File: config.mk
export PLATFORM = asap7
export DESIGN_NAME = loop_limit_mc
export DESIGN_NICKNAME = d
export VERILOG_FILES = /design/src/rtl/loop_limit_pkg.sv /design/src/rtl/loop_limit_chan.sv /design/src/rtl/loop_limit_mc.sv
export SDC_FILE = /design/constraint.sdc
export NUM_CORES = 1
export LEC_CHECK = 0
export BUFFER_PORTS_ARGS = -buffer_cell BUFx2_ASAP7_75t_R
export CAP_MARGIN = 10
export CORE_MARGIN = 2
export CORE_UTILIZATION = 63
export CORNER = BC
export DETAILED_ROUTE_END_ITERATION = 8
export GPL_ROUTABILITY_DRIVEN = 0
export PLACE_DENSITY = 0.89
export SYNTH_ARGS = -nofsm -noshare
export SYNTH_HDL_FRONTEND = slang
export SYNTH_HIERARCHICAL = 1
export SYNTH_MINIMUM_KEEP_SIZE = 0
export SYNTH_SLANG_ARGS = --single-unit
export TNS_END_PERCENT = 1
File: constraint.sdc
# times in ps, capacitances in fF
create_clock -name clk -period 661 [get_ports clk]
set_input_delay 132.2 -clock clk [delete_from_list [all_inputs] [get_ports clk]]
set_output_delay 132.2 -clock clk [all_outputs]
set_load 2 [all_outputs]
File: src/rtl/loop_limit_pkg.sv
// Shared definitions for the multi-channel hash-round loop limiter.
//   ll_state_e        : per-channel state encoding (IDLE/RUN/FAIL), fixed here
//                       so every channel and any checker agree on the values.
//   fail_first_width  : bit width of the lowest-failing-channel index output.
package loop_limit_pkg;

  typedef enum logic [1:0] {
    LL_IDLE = 2'b00,
    LL_RUN  = 2'b01,
    LL_FAIL = 2'b10
  } ll_state_e;

  // Index width for fail_first; a single channel still gets one bit.
  function automatic int fail_first_width(input int channels);
    if (channels <= 1) begin
      return 1;
    end else begin
      return $clog2(channels);
    end
  endfunction

endpackage

File: src/rtl/loop_limit_chan.sv
// One loop-limit channel: counter, IDLE/RUN/FAIL state machine and the
// overrun compare against the shared limit.
// Ports:
//   clk         in   clock, all state on posedge
//   reset       in   synchronous active-high reset
//   stop        in   freezes the counter and the compare while in RUN
//   limit       in   shared runtime limit, sampled every cycle
//   load        in   load strobe (highest priority after reset)
//   seed        in   load value
//   clear_fail  in   return to IDLE with count 0 (ignored when load is set)
//   count       out  live count
//   fail        out  registered overrun flag, equal to (state == FAIL)
module loop_limit_chan
  import loop_limit_pkg::*;
#(
  parameter int WIDTH = 16,
  parameter int STEP  = 1
) (
  input  logic             clk,
  input  logic             reset,
  input  logic             stop,
  input  logic [WIDTH-1:0] limit,
  input  logic             load,
  input  logic [WIDTH-1:0] seed,
  input  logic             clear_fail,
  output logic [WIDTH-1:0] count,
  output logic             fail
);

  localparam logic [WIDTH:0] STEP_EXT = (WIDTH+1)'(STEP);

  ll_state_e        state_r;
  ll_state_e        state_nxt_s;
  logic [WIDTH-1:0] count_r;
  logic [WIDTH-1:0] count_nxt_s;
  logic             fail_r;
  logic             fail_nxt_s;
  logic [WIDTH:0]   sum_s;

  // State, count and fail flag registers with synchronous reset.
  always_ff @(posedge clk) begin
    if (reset) begin
      state_r <= LL_IDLE;
      count_r <= {WIDTH{1'b0}};
      fail_r  <= 1'b0;
    end else begin
      state_r <= state_nxt_s;
      count_r <= count_nxt_s;
      fail_r  <= fail_nxt_s;
    end
  end

  // Next state and count: load > clear_fail > stop > count/compare.
  always_comb begin
    state_nxt_s = state_r;
    count_nxt_s = count_r;
    // One extra bit so the increment can be clamped instead of wrapping.
    sum_s       = {1'b0, count_r} + STEP_EXT;
    if (load) begin
      if (seed > limit) begin
        state_nxt_s = LL_FAIL;
        count_nxt_s = limit;
      end else begin
        state_nxt_s = LL_RUN;
        count_nxt_s = seed;
      end
    end else if (clear_fail) begin
      state_nxt_s = LL_IDLE;
      count_nxt_s = {WIDTH{1'b0}};
    end else begin
      case (state_r)
        LL_IDLE: begin
          state_nxt_s = LL_IDLE;
          count_nxt_s = {WIDTH{1'b0}};
        end
        LL_RUN: begin
          if (stop) begin
            state_nxt_s = LL_RUN;
            count_nxt_s = count_r;
          end else if (count_r >= limit) begin
            // Count is held, even if a lowered limit left it above the limit.
            state_nxt_s = LL_FAIL;
            count_nxt_s = count_r;
          end else if (sum_s > {1'b0, limit}) begin
            state_nxt_s = LL_RUN;
            count_nxt_s = limit;
          end else begin
            state_nxt_s = LL_RUN;
            count_nxt_s = sum_s[WIDTH-1:0];
          end
        end
        LL_FAIL: begin
          state_nxt_s = LL_FAIL;
          count_nxt_s = count_r;
        end
        default: begin
          // A corrupted state code is reported as an overrun rather than hidden.
          state_nxt_s = LL_FAIL;
          count_nxt_s = count_r;
        end
      endcase
    end
    fail_nxt_s = (state_nxt_s == LL_FAIL);
  end

  // Outputs come straight from registers.
  always_comb begin
    count = count_r;
    fail  = fail_r;
  end

endmodule

File: src/rtl/loop_limit_mc.sv
// Multi-channel hash-round loop limiter. CHANNELS independent counters, each
// seeded by its own load strobe, all compared against one shared limit. A
// channel that overruns raises a sticky fail; the lowest failing channel index
// is reported on fail_first.
// Ports:
//   clk                     in   clock
//   reset                   in   synchronous active-high reset
//   stop                    in   global freeze of all RUN counters
//   limit                   in   shared runtime limit
//   load                    in   per-channel load strobe
//   current_loop            in   per-channel seed, channel i at [i*WIDTH +: WIDTH]
//   clear_fail              in   per-channel fail clear (to IDLE, count 0)
//   current_loop_actualize  out  per-channel live count, same packing
//   fail                    out  sticky per-channel overrun flag
//   fail_any                out  OR of fail
//   fail_first              out  lowest index with fail set, 0 when none
module loop_limit_mc
  import loop_limit_pkg::*;
#(
  parameter int WIDTH    = 16,
  parameter int CHANNELS = 4,
  parameter int STEP     = 1,
  localparam int FF_W    = fail_first_width(CHANNELS)
) (
  input  logic                      clk,
  input  logic                      reset,
  input  logic                      stop,
  input  logic [WIDTH-1:0]          limit,
  input  logic [CHANNELS-1:0]       load,
  input  logic [CHANNELS*WIDTH-1:0] current_loop,
  input  logic [CHANNELS-1:0]       clear_fail,
  output logic [CHANNELS*WIDTH-1:0] current_loop_actualize,
  output logic [CHANNELS-1:0]       fail,
  output logic                      fail_any,
  output logic [FF_W-1:0]           fail_first
);

  logic [WIDTH-1:0]    count_s [CHANNELS];
  logic [CHANNELS-1:0] fail_s;
  logic [FF_W-1:0]     fail_first_s;

  for (genvar i = 0; i < CHANNELS; i++) begin : g_chan
    loop_limit_chan #(
      .WIDTH (WIDTH),
      .STEP  (STEP)
    ) u_chan (
      .clk        (clk),
      .reset      (reset),
      .stop       (stop),
      .limit      (limit),
      .load       (load[i]),
      .seed       (current_loop[i*WIDTH +: WIDTH]),
      .clear_fail (clear_fail[i]),
      .count      (count_s[i]),
      .fail       (fail_s[i])
    );
  end

  // Pack the per-channel counts into the flat output bus.
  always_comb begin
    current_loop_actualize = {(CHANNELS*WIDTH){1'b0}};
    for (int i = 0; i < CHANNELS; i++) begin
      current_loop_actualize[i*WIDTH +: WIDTH] = count_s[i];
    end
  end

  // Lowest-index priority encoder: scan downward so the lowest set bit wins.
  always_comb begin
    fail_first_s = {FF_W{1'b0}};
    for (int i = CHANNELS - 1; i >= 0; i--) begin
      fail_first_s = fail_s[i] ? FF_W'(i) : fail_first_s;
    end
  end

  // Fail summary is combinational from the registered per-channel flags.
  always_comb begin
    fail       = fail_s;
    fail_any   = |fail_s;
    fail_first = fail_first_s;
  end

endmodule

# --- Word-level counts from Yosys, hierarchy flattened ---
# Index checks and enable logic that the tools add are counted.
word_totals:
  register_bits: 76
  inputBits: 91
  out_inout_bits: 71
  word_cells: 113
classes:
  add_sub_neg: 4
  magnitude_cmp: 12
  eq_ne: 16
  n_mux: 56
  n_reduce_logical: 13
op_table:
  columns: ["op", "n"]
  rows:
  - ["2-to-1 mux 16 bit", 24]
  - ["case mux 16 bit (2 select lines)", 4]
  - ["adder 16 x 1 -> 17 bit, second input constant", 4]
  - ["greater-than comparator 17 x 16 -> 1 bit", 4]
  - [">= comparator 16 bit", 4]
  - ["greater-than comparator 16 bit", 4]
  - ["2-to-1 mux 2 bit", 24]
  - ["inequality test 4 bit, second input constant", 8]
  - ["case mux 2 bit (2 select lines)", 4]
  - ["nonzero test 4 bit", 4]
  - ["AND reduction 3 bit", 4]
  - ["== test 2 x 1 -> 1 bit, second input constant", 4]
  - ["== test 2 bit, second input constant", 4]
  - ["zero test 2 bit", 4]
  - ["OR reduction 4 bit", 1]

# --- Longest topological paths before layout ---
# Gate-level depths: netlist (run 1).
depth:
  depth_word: 8
  ltp_mapped: 10
  ltp_nobuf: 8

# --- Cells and area by module ---
# Netlist (run 1), hierarchy kept.
modules_own_cells:
  columns: ["mod", "instances", "cells_each", "area_per_inst_um2", "seq_area_each_um2"]
  rows:
  - ["loop_limit_chan at g_chan[0].u_chan ...", 3, 265, 31.128, 5.249]
  - ["loop_limit_chan at g_chan[3].u_chan", 1, 254, 30.691, 5.249]
  - ["loop_limit_mc", 1, 6, 0.554, 0.000]

# --- Worst setup path before layout (run 1) ---
# OpenSTA, ideal clock, no wires.
synth_timing:
  path_type: "in2reg"
  startpoint: "input port limit[6]"
  endpoint: "register g_chan[0].u_chan.count_r[10]"
  setup_time_ps: 15.2
  arrival_ps: 347.5
  t_required_ps: 645.8
  setup_slack_ps: 298.3
  stages: 10
  n_path_buf: 2
  cell_sequence: "BUFx3 OR2x2 MAJx2 OA211x2 OR5x1 AND3x2 OAI22x1 BUFx6f AO221x1 AND3x2"
synth_between:
  elab_chain_len: 7
  elab_cells_between_ends: 12
  cone_classes: "3 x order compare; 1 x eq/ne; 7 x mux; 1 x reduce/logical"
synth_lines:
  columns: ["item", "line", "source"]
  rows:
  - ["start: declaration", "loop_limit_mc.sv:28", "input logic [WIDTH-1:0] limit,"]
  - ["greater-than comparator 17 x 16 -> 1 bit", "loop_limit_chan.sv:84", "end else if (sum_s > {1'b0, limit}) begin"]
  - ["2-to-1 mux 16 bit", "loop_limit_chan.sv:84", null]
  - ["2-to-1 mux 16 bit", "loop_limit_chan.sv:80", "end else if (count_r >= limit) begin"]
  - ["2-to-1 mux 16 bit", "loop_limit_chan.sv:77", "if (stop) begin"]
  - ["case mux 16 bit (2 select lines)", "loop_limit_chan.sv:71", "case (state_r)"]
  - ["2-to-1 mux 16 bit", "loop_limit_chan.sv:67", "end else if (clear_fail) begin"]
  - ["2-to-1 mux 16 bit", "loop_limit_chan.sv:59", "if (load) begin"]
  - ["end signal: assignment", "loop_limit_chan.sv:44", "count_r <= {WIDTH{1'b0}};"]
  - ["end signal: assignment", "loop_limit_chan.sv:48", "count_r <= count_nxt_s;"]
  - ["end: declaration", "loop_limit_chan.sv:34", "logic [WIDTH-1:0] count_r;"]
# Several ways; a longest one is shown, not always the timed one. The select of a mux whose other input is x is not followed.
# A chain may end at the register's enable or synchronous reset.

# --- Worst setup path in the final report (run 1) ---
layout_timing:
  startpoint: "input port limit[2]"
  endpoint: "register g_chan[3].u_chan.count_r[9]"
layout_between:
  elab_chain_len: 7
  elab_cells_between_ends: 12
  cone_classes: "3 x order compare; 1 x eq/ne; 7 x mux; 1 x reduce/logical"
layout_lines:
  columns: ["item", "line"]
  rows:
  - ["greater-than comparator 17 x 16 -> 1 bit", "loop_limit_chan.sv:84"]
  - ["2-to-1 mux 16 bit", "loop_limit_chan.sv:84"]
  - ["2-to-1 mux 16 bit", "loop_limit_chan.sv:80"]
  - ["2-to-1 mux 16 bit", "loop_limit_chan.sv:77"]
  - ["case mux 16 bit (2 select lines)", "loop_limit_chan.sv:71"]
  - ["2-to-1 mux 16 bit", "loop_limit_chan.sv:67"]
  - ["2-to-1 mux 16 bit", "loop_limit_chan.sv:59"]
  - ["end signal: assignment", "loop_limit_chan.sv:44"]
  - ["end signal: assignment", "loop_limit_chan.sv:48"]
  - ["end: declaration", "loop_limit_chan.sv:34"]
# Several ways; a longest one is shown, not always the timed one. The select of a mux whose other input is x is not followed.

==> results.txt, run 1 <==
Outcome: finished, final reports clean
Max-cap violations: 0
Synth Area per Inst: 0.1181 um^2
Yosys reg bits: 72
Max-slew headroom: 0.4889
Initial Util: 0.6471
Global-route wire length before repair: 4.915 mm
Fmax: 2.305 GHz
RSZ-0062 raised after global routing: no
Iteration-0 DRC Markers: 469
Min cycle time layout: 433.9 ps
Number of global-route vias before repair: 9610
Root Driver: BUFx4
Post-synth ARST share: 0
CTS buffer count: 9
Via count: 10690
Worst hold margin: 55.60 ps
CTS tree: built
Hold bufs inserted after CTS: 0
Antenna diode count: 0
Worst VDD drop: 1.841 mV
Max incr delay on CP: 71 ps
Nets: 1264
# rows: 51
WP data required: 708 ps
Largest net degree at the start of global routing: 33
Total power draw: 0.5908 mW
Die Wd: 18.07 um
Setup Skew: 3.275 ps
Die area: 326.3 um^2
Wire per inst: 2.498 um
M2 GRT Util: 0.2520
Setup WS pre-CTS: 174.3 ps
Overall global routing resource usage: 0.1139
Final period util: 0.6564
Fin Setup TNS: 0 ps
Startpoint class of the critical path: primary input
DRC Markers: 0
Synth area leader: DFFHQNx1
IO Count: 162
Sink Count: 72
Max FO, Critical Path: 24
Lkg Pwr: 92.23 nW
Post-synth net total: 1146
Post-synth top area share: 0.1685
PortBufs: 161
Synth cell count leaders: INVx1 (157), NAND2x1 (86), XNOR2x2 (84)
H-tree levels: 3
Hold WC Path Type: reg2reg
Sequential cell area fraction in the yosys report: 0.1685
GRT M3 Usage: 0.2336
Final setup vio count: 0
Grt M4 use: 0.03546
Core box area: 192.6 um^2
Dpl hpwl: 2.404 mm
Max-slew violation count: 0
Arrival time worst endpoint: 481 ps
Total gr overflow: 0
Final hold vios: 0
PostCTS Resize Cnt: 0
Yosys cell types: 47
Share of layout cells above drive strength 1: 0.4516
Synth top area cells: DFFHQNx1 (17%), XNOR2x2 (11%), AO221x1 (6.6%)
Post-CTS setup buffers: 0
Cell area power density: 4317 mW/mm^2
Worst path slowest cell: AOI221x1
Netlist Area Pre-Place: 124.6 um^2
Most crowded layer after global routing: M2
Overall die height: 18.07 um
Post-route ant nets: 0
Cells after synthesis: 1055
Router iterations before antenna repair: 4
Via-per-instance ratio: 8.352
Final WL: 3.198 mm
Clock Tree Buf Depth: 2
Yosys warnings: 36
Ys flop type: DFFHQNx1
Crit end category: flop
Crit Path Class: in2reg
Filler instances: 1053
Most frequent CP cell: OA211x2
Latest clock arrival within the worst-skew pair: 48 ps
Final setup margin: 227.1 ps
Clock-pin slew on the worst setup and hold paths: 18 ps
Slew @ Worst Pin: 163.5 ps
Critical path, cell by cell: BUFx2 > AO222x2 > OA211x2 > OA211x2 > OR5x1 > AND2x4 > AOI221x1 > BUFx3 > NAND2x1 > OA211x2
Most common cell in the netlist: INVx1
Area delta synth->final: 9.791%
area by class of cell:
| cell class | count | area (um^2) | area share |
|---|---|---|---|
| clock inverters | 1 | 0.1021 | 0.0007459 |
| multi-input cells | 768 | 91.47 | 0.6685 |
| repair buffers | 165 | 12.09 | 0.08833 |
| well taps | 102 | 2.974 | 0.02174 |
| flip-flops and latches | 72 | 21.00 | 0.1534 |
| inverters | 157 | 6.867 | 0.05019 |
| clock buffers | 15 | 2.333 | 0.01705 |
per-stage QoR:
step / utilization / cells / area (um^2)
6_report: 0.7105 / 1280 / 136.8
3_5_place_dp: 0.6979 / 1264 / 134.4
5_1_grt: 0.7105 / 1280 / 136.8
4_1_cts: 0.7105 / 1280 / 136.8
2_1_floorplan: - / 1055 / 124.6
3_3_place_gp: 0.6979 / 1264 / 134.4
cells by family (layout without fill, tap and decap cells):
family / count (synthesis) / after routing / synth area share
buffers and inverters: 215 / 338 / 0.09757
adder cells (fa/ha/maj): 26 / 26 / 0.02737
flip-flops: 72 / 72 / 0.1685
AO/OA/AOI/OAI: 338 / 338 / 0.3458
AND/OR/NAND/NOR: 303 / 303 / 0.2307
XOR/XNOR: 101 / 101 / 0.1301
worst max-delay path: cells and delay by family:
kind,cells,cell delay [ps]
buffers and inverters,2,77
AO/OA/AOI/OAI,5,186
AND/OR/NAND/NOR,3,75
routing by layer:
| metal | up-vias | wire length [um] |
|---|---|---|
| M3 | 908 | 1542 |
| M1 | 4053 | - |
| M6 | 0 | 1 |
| M2 | 5609 | 1036 |
| M4 | 119 | 480 |
| M5 | 2 | 137 |
| M7 | - | 0 |
power by group:
part / internal [mW] / switching [mW]
logic: 0.123 / 0.105
registers: 0.180 / 0.0235
clock network: 0.0931 / 0.0663
total: 0.396 / 0.195
path summary, 6_finish.rpt:
path / from / slack [ps] / endpoint / cells after the start
worst max register to register: g_chan[3].u_chan/count[1] / 300 / g_chan[3].u_chan/count[9] / 9
worst min register to register: g_chan[1].u_chan/count[9] / 56 / g_chan[1].u_chan/count[9] / 2
worst max-delay path: limit[2] / 227 / g_chan[3].u_chan/count[9] / 10
worst min-delay path: g_chan[1].u_chan/count[9] / 56 / g_chan[1].u_chan/count[9] / 2
flip-flops by register name, indices dropped and copies added (netlist names):
name                   count
g_chan.u_chan/count       64
g_chan.u_chan/state_r      8
layout by cell type (no fill, tap or decap), types with 21 or more instances in the layout:
master      n
BUFx2     162
INVx1     157
NAND2x1    86
XNOR2x2    84
AO21x1     77
DFFHQNx1   72
AO221x1    56
OA211x2    45
OR2x2      31
AND2x2     31
AND3x2     27
MAJx2      26
OA21x2     25
AND3x1     24
OA22x2     21
OAI21x1    21
OR3x1      21
(Power assumes the default switching activity.)
==> run 2: changes to the inputs <==
--- a/config.mk
+++ b/config.mk
@@ -5,14 +5,15 @@
 export SDC_FILE = /design/constraint.sdc
 export NUM_CORES = 1
 export LEC_CHECK = 0
+export ABC_AREA = 1
 export BUFFER_PORTS_ARGS = -buffer_cell BUFx2_ASAP7_75t_R
 export CAP_MARGIN = 10
 export CORE_MARGIN = 2
-export CORE_UTILIZATION = 63
+export CORE_UTILIZATION = 55
 export CORNER = BC
 export DETAILED_ROUTE_END_ITERATION = 8
 export GPL_ROUTABILITY_DRIVEN = 0
-export PLACE_DENSITY = 0.89
+export PLACE_DENSITY = 0.8
 export SYNTH_ARGS = -nofsm -noshare
 export SYNTH_HDL_FRONTEND = slang
 export SYNTH_HIERARCHICAL = 1
==> constraint.sdc (replaced) <==
# times in ps, capacitances in fF
create_clock -name clk -period 397 [get_ports clk]
set_input_delay 79.4 -clock clk [delete_from_list [all_inputs] [get_ports clk]]
set_output_delay 79.4 -clock clk [all_outputs]
set_load 2 [all_outputs]
==> results.txt, run 2 <==
Cell area power density: 6054 mW/mm^2
Fmax: 3.248 GHz
Startpoint class of the critical path: primary input
M2 GRT Util: 0.2323
# rows: 69
Max FFs per register: 64
Grt M4 use: 0.02944
Via count: 14670
Sink Count: 72
H-tree levels: 3
Post-synth top area share: 0.1649
Netlist Area Pre-Place: 194.7 um^2
Root Driver: BUFx4
Dpl hpwl: 3.794 mm
Final setup vio count: 0
Min cycle time layout: 307.9 ps
Worst path slowest cell: NAND2x1
Final non-filler cell area: 205.3 um^2
Worst Hold End: g_chan[3].u_chan/state_r[1]
Die area: 520.5 um^2
Crit end category: flop
Max-cap violations: 0
Hold Path Origin: load[3]
Max-slew headroom: 0.4589
Post-DP Area: 203.7 um^2
Core box area: 349.1 um^2
Critical path, cell by cell: BUFx2 > INVx1 > NAND2x1 > NAND2x1 > NOR2x1 > NAND2x1 > NOR2x1 > INVx2 > NOR2x2 > INVx2 > NAND2x1 > NAND2x1 > AOI21x1 > NOR2x1 > AOI21x1
Overall die height: 22.82 um
Via-per-instance ratio: 7.213
R2r worst-path depth: 10
Worst VDD drop: 1.739 mV
RSZ-0062 raised after global routing: no
Yosys cell types: 34
GRT M3 Usage: 0.2214
Clock-pin slew on the worst setup and hold paths: 19 ps
Nets: 1982
Most common cell in the netlist: NAND2x1
Lkg Pwr: 129.2 nW
WP data required: 433 ps
Final WL: 4.645 mm
Most frequent cells in the layout: NAND2x1 (367), AOI21x1 (239), INVx1 (229), NOR2x1 (229), OAI21x1 (178)
CTS tree: built
Post-CTS setup buffers: 0
Clock Tree Buf Depth: 2
Sequential cell area fraction in the yosys report: 0.1078
Outcome: finished, final reports clean
IO Count: 162
Overall global routing resource usage: 0.1058
Max FO, Critical Path: 13
Cells after synthesis: 1796
Synth area leader: NAND2x1
Wire per inst: 2.284 um
Fin Setup TNS: 0 ps
Max-slew violation count: 0
Setup Skew: 3.637 ps
FF-to-FF End: g_chan[0].u_chan/count[9]
Antenna diode count: 0
Synth top area cells: NAND2x1 (16%), AOI21x1 (14%), DFFHQNx1 (11%)
Ys flop type: DFFHQNx1
Yosys reg bits: 72
Max incr delay on CP: 48 ps
Flop2flop setup slack: 124 ps
PortBufs: 161
Most frequent CP cell: NAND2x1
Die Wd: 22.82 um
CP Launch Point: limit[9]
Hold path depth: 3
Filler instances: 1988
Final hold vios: 0
Synth cell count leaders: NAND2x1 (367), AOI21x1 (239), INVx1 (229), NOR2x1 (229), OAI21x1 (178)
Hold WC Path Type: in2reg
Area delta synth->final: 5.459%
Total gr overflow: 0
Share of layout cells above drive strength 1: 0.2400
RR Startpoint: g_chan[0].u_chan/count[7]
Router iterations before antenna repair: 4
Most crowded layer after global routing: M2
Largest net degree at the start of global routing: 31
Global-route wire length before repair: 7.179 mm
PostCTS Resize Cnt: 0
Slew @ Worst Pin: 173.1 ps
Leading cell type in the layout, fill and taps excluded: NAND2x1
Total power draw: 1.243 mW
Final period util: 0.7755
Post-synth net total: 1887
Latest clock arrival within the worst-skew pair: 50 ps
Crit Path Class: in2reg
Number of global-route vias before repair: 13830
Post-synth ARST share: 0
Synth Area per Inst: 0.1084 um^2
DRC Markers: 0
Arrival time worst endpoint: 344 ps
Hold bufs inserted after CTS: 0
Post-route ant nets: 0
CTS buffer count: 9
Iteration-0 DRC Markers: 156
Initial Util: 0.5578
Yosys warnings: 36
run 2: layout make-up:
cell class / count / area, um^2 / area share
Clock buffer: 14 / 1.487 / 0.007242
Clock inverter: 2 / 0.1458 / 0.0007100
Inverter: 258 / 11.84 / 0.05765
Multi-Input combinational cell: 1345 / 150.5 / 0.7327
Sequential cell: 72 / 21.00 / 0.1022
Tap cell: 138 / 4.024 / 0.01960
Timing Repair Buffer: 205 / 16.40 / 0.07988
run 2: per-stage QoR:
stage	hold slack (ps)	utilization	instances	setup WS, ps
2_1_floorplan	50.41	-	1796	106.6
3_3_place_gp	51.86	0.5836	2018	50.05
3_5_place_dp	52.38	0.5836	2018	44.52
4_1_cts	48.59	0.5882	2034	97.67
5_1_grt	48.16	0.5882	2034	84.82
6_report	50.93	0.5882	2034	89.11
run 2: power breakdown:
part	total [mW]	switching, mW	internal (mW)
sequential	0.343	0.0405	0.303
clock	0.200	0.111	0.0893
combinational	0.700	0.419	0.281
run 2: kinds of logic after synthesis:
family	synth area share
XOR/XNOR	0.1346
buffers and inverters	0.1195
AND/OR/NAND/NOR	0.3680
AO/OA/AOI/OAI	0.2702
flip-flops	0.1078
run 2: how the worst max path moves through the flow:
stage	end	slack [ps]	cells past startpoint
after detailed placement	g_chan[0].u_chan/count[5]	45	14
after global routing	g_chan[0].u_chan/count[5]	85	15
after CTS	g_chan[0].u_chan/count[2]	98	15
final	g_chan[0].u_chan/count[5]	89	15
after floorplan	g_chan[3].u_chan/count[5]	107	15
after global placement	g_chan[0].u_chan/count[3]	50	14
run 2: critical path: cells and delay by family:
kind	cells	cell delay (ps)
buffers and inverters	4	76
AND/OR/NAND/NOR	9	148
AO/OA/AOI/OAI	2	23
run 2: per-layer routing:
metal / wire length [um] / share of wire
M3: 2307 / 0.50
M4: 551 / 0.12
M6: 0 / 0
M7: 0 / 0
M2: 1623 / 0.35
M5: 162 / 0.035
==> run 3: changes to the inputs <==
--- a/config.mk
+++ b/config.mk
@@ -5,15 +5,15 @@
 export SDC_FILE = /design/constraint.sdc
 export NUM_CORES = 1
 export LEC_CHECK = 0
-export ABC_AREA = 1
+export ABC_AREA = 0
 export BUFFER_PORTS_ARGS = -buffer_cell BUFx2_ASAP7_75t_R
 export CAP_MARGIN = 10
 export CORE_MARGIN = 2
-export CORE_UTILIZATION = 55
+export CORE_UTILIZATION = 59
 export CORNER = BC
 export DETAILED_ROUTE_END_ITERATION = 8
 export GPL_ROUTABILITY_DRIVEN = 0
-export PLACE_DENSITY = 0.8
+export PLACE_DENSITY = 0.84
 export SYNTH_ARGS = -nofsm -noshare
 export SYNTH_HDL_FRONTEND = slang
 export SYNTH_HIERARCHICAL = 1
==> constraint.sdc (replaced) <==
# times in ps, capacitances in fF
create_clock -name clk -period 320 [get_ports clk]
set_input_delay 64 -clock clk [delete_from_list [all_inputs] [get_ports clk]]
set_output_delay 64 -clock clk [all_outputs]
set_load 2 [all_outputs]
==> results.txt, run 3 (synthesized netlist as in run 1, its figures left out) <==
Outcome: finished, final reports clean
Root Driver: BUFx4
Final period util: 0.9322
Arrival time worst endpoint: 338 ps
Via-per-instance ratio: 8.174
Max FO, Critical Path: 7
CTS tree: built
Nets: 1356
Die Wd: 18.53 um
Router iterations before antenna repair: 4
CTS buffer count: 9
# rows: 53
Total gr overflow: 0
Worst VDD drop: 2.693 mV
Post-CTS setup buffers: 0
Number of global-route vias before repair: 10010
Final non-filler cell total: 1376
Setup Skew: 2.923 ps
RR Startpoint: g_chan[2].u_chan/count[1]
Lkg Pwr: 101.3 nW
Global-route wire length before repair: 5.164 mm
Max FFs per register: 64
H-tree levels: 3
Fmax: 3.352 GHz
Max-slew violation count: 0
Placed Cells: 1360
Hold Path Origin: reset
PostCTS Resize Cnt: 0
DRC Markers: 0
IO Count: 162
Initial Util: 0.6018
Core box area: 207.1 um^2
Wire per inst: 2.474 um
Max-cap violations: 0
FF-to-FF End: g_chan[2].u_chan/count[15]
Overall die height: 18.53 um
Share of layout cells above drive strength 1: 0.4913
Antenna diode count: 0
Hold bufs inserted after CTS: 0
Min cycle time layout: 298.3 ps
Sink Count: 72
Latest clock arrival within the worst-skew pair: 48 ps
Most frequent cells in the layout: BUFx2 (164), INVx1 (157), NAND2x1 (86)
Cell area power density: 8239 mW/mm^2
Startpoint class of the critical path: flop
Iteration-0 DRC Markers: 400
Largest net degree at the start of global routing: 22
Flop2flop setup slack: 22 ps
Setup WS pre-CTS: -6.460 ps
Via count: 11250
Area delta synth->final: 16.86%
Die area: 343.5 um^2
Clock-pin slew on the worst setup and hold paths: 18 ps
Crit end category: flop
Final hold vios: 0
Clock Tree Buf Depth: 2
R2r worst-path depth: 8
Overall global routing resource usage: 0.1144
Crit Path Class: reg2reg
Max-slew headroom: 0.6920
Hold WC Path Type: in2reg
Slew @ Worst Pin: 98.55 ps
Final setup vio count: 0
Final WL: 3.404 mm
Leading cell type in the layout, fill and taps excluded: BUFx2
Worst Hold End: g_chan[0].u_chan/state_r[1]
PortBufs: 161
Final setup margin: 21.69 ps
Post-route ant nets: 0
RSZ-0062 raised after global routing: no
Fin Setup TNS: 0 ps
Hold path depth: 2
WP data required: 360 ps
Dpl hpwl: 2.671 mm
-- run 3: cell types whose count changed in the layout (fill, tap and decap cells not counted), sizes merged, moves of 38 or more --
cell / previous run / this run
AOI21: 239 / 15
AND3: 8 / 51
NAND3: 42 / 4
NAND2: 376 / 86
BUF: 219 / 272
XNOR2: 46 / 85
OAI21: 178 / 21
AO21: 15 / 77
NOR2: 248 / 14
XOR2: 117 / 16
OA211: 0 / 45
INV: 260 / 158
AO221: 0 / 56
-- run 3: worst max-delay path: stages, from the launching register on --
cell and delay (ps):
DFFHQNx1 57, OR5x1 45, OR3x1 34, OR4x1 37, OR3x1 34, OR4x1 33
NAND2x1 10, AO221x1 20, AND3x1 18
-- run 3: area by class of cell --
cell class,count,area (um^2)
clock buffer,15,1.837
clock inverter,1,0.07290
fill,1165,61.45
inverter,157,6.867
multi-input combinational,768,91.47
sequential,72,21.00
tap,106,3.091
timing repair buffer,257,21.30
-- run 3: layer usage --
metal / vias to the layer above / wire, um / track usage
M1: 4238 / - / -
M2: 5980 / 1138 / 0.2578
M3: 918 / 1642 / 0.2345
M4: 111 / 509 / 0.03018
M5: 0 / 113 / 0.02999
M6: 0 / 0 / 0
M7: - / 0 / 0
-- run 3: worst max path at each step --
stage / endpoint / startpoint / depth (start not counted)
5_1_grt: g_chan[2].u_chan/count[15] / g_chan[2].u_chan/count[1] / 8
3_3_place_gp: g_chan[3].u_chan/count[14] / limit[2] / 11
3_5_place_dp: g_chan[0].u_chan/count[6] / limit[15] / 11
4_1_cts: g_chan[2].u_chan/count[15] / g_chan[2].u_chan/count[1] / 8
6_report: g_chan[2].u_chan/count[15] / g_chan[2].u_chan/count[1] / 8
2_1_floorplan: g_chan[0].u_chan/count[10] / limit[6] / 10
-- run 3: report_power, final --
group	internal, mW	total, mW	switching [mW]
registers	0.371	0.416	0.0450
logic	0.281	0.510	0.229
clock network	0.143	0.273	0.130
-- run 3: metrics by stage --
step                hold WS [ps]  power (mW)  utilization  area, um^2
floorplan                  50.70      0.7880            -       124.6
CTS                        36.72       1.197       0.7033       145.6
global placement           53.65      0.9297       0.6940       143.7
global route               37.81       1.228       0.7033       145.6
detailed placement         53.64      0.9352       0.6940       143.7
finish                     39.80       1.200       0.7033       145.6
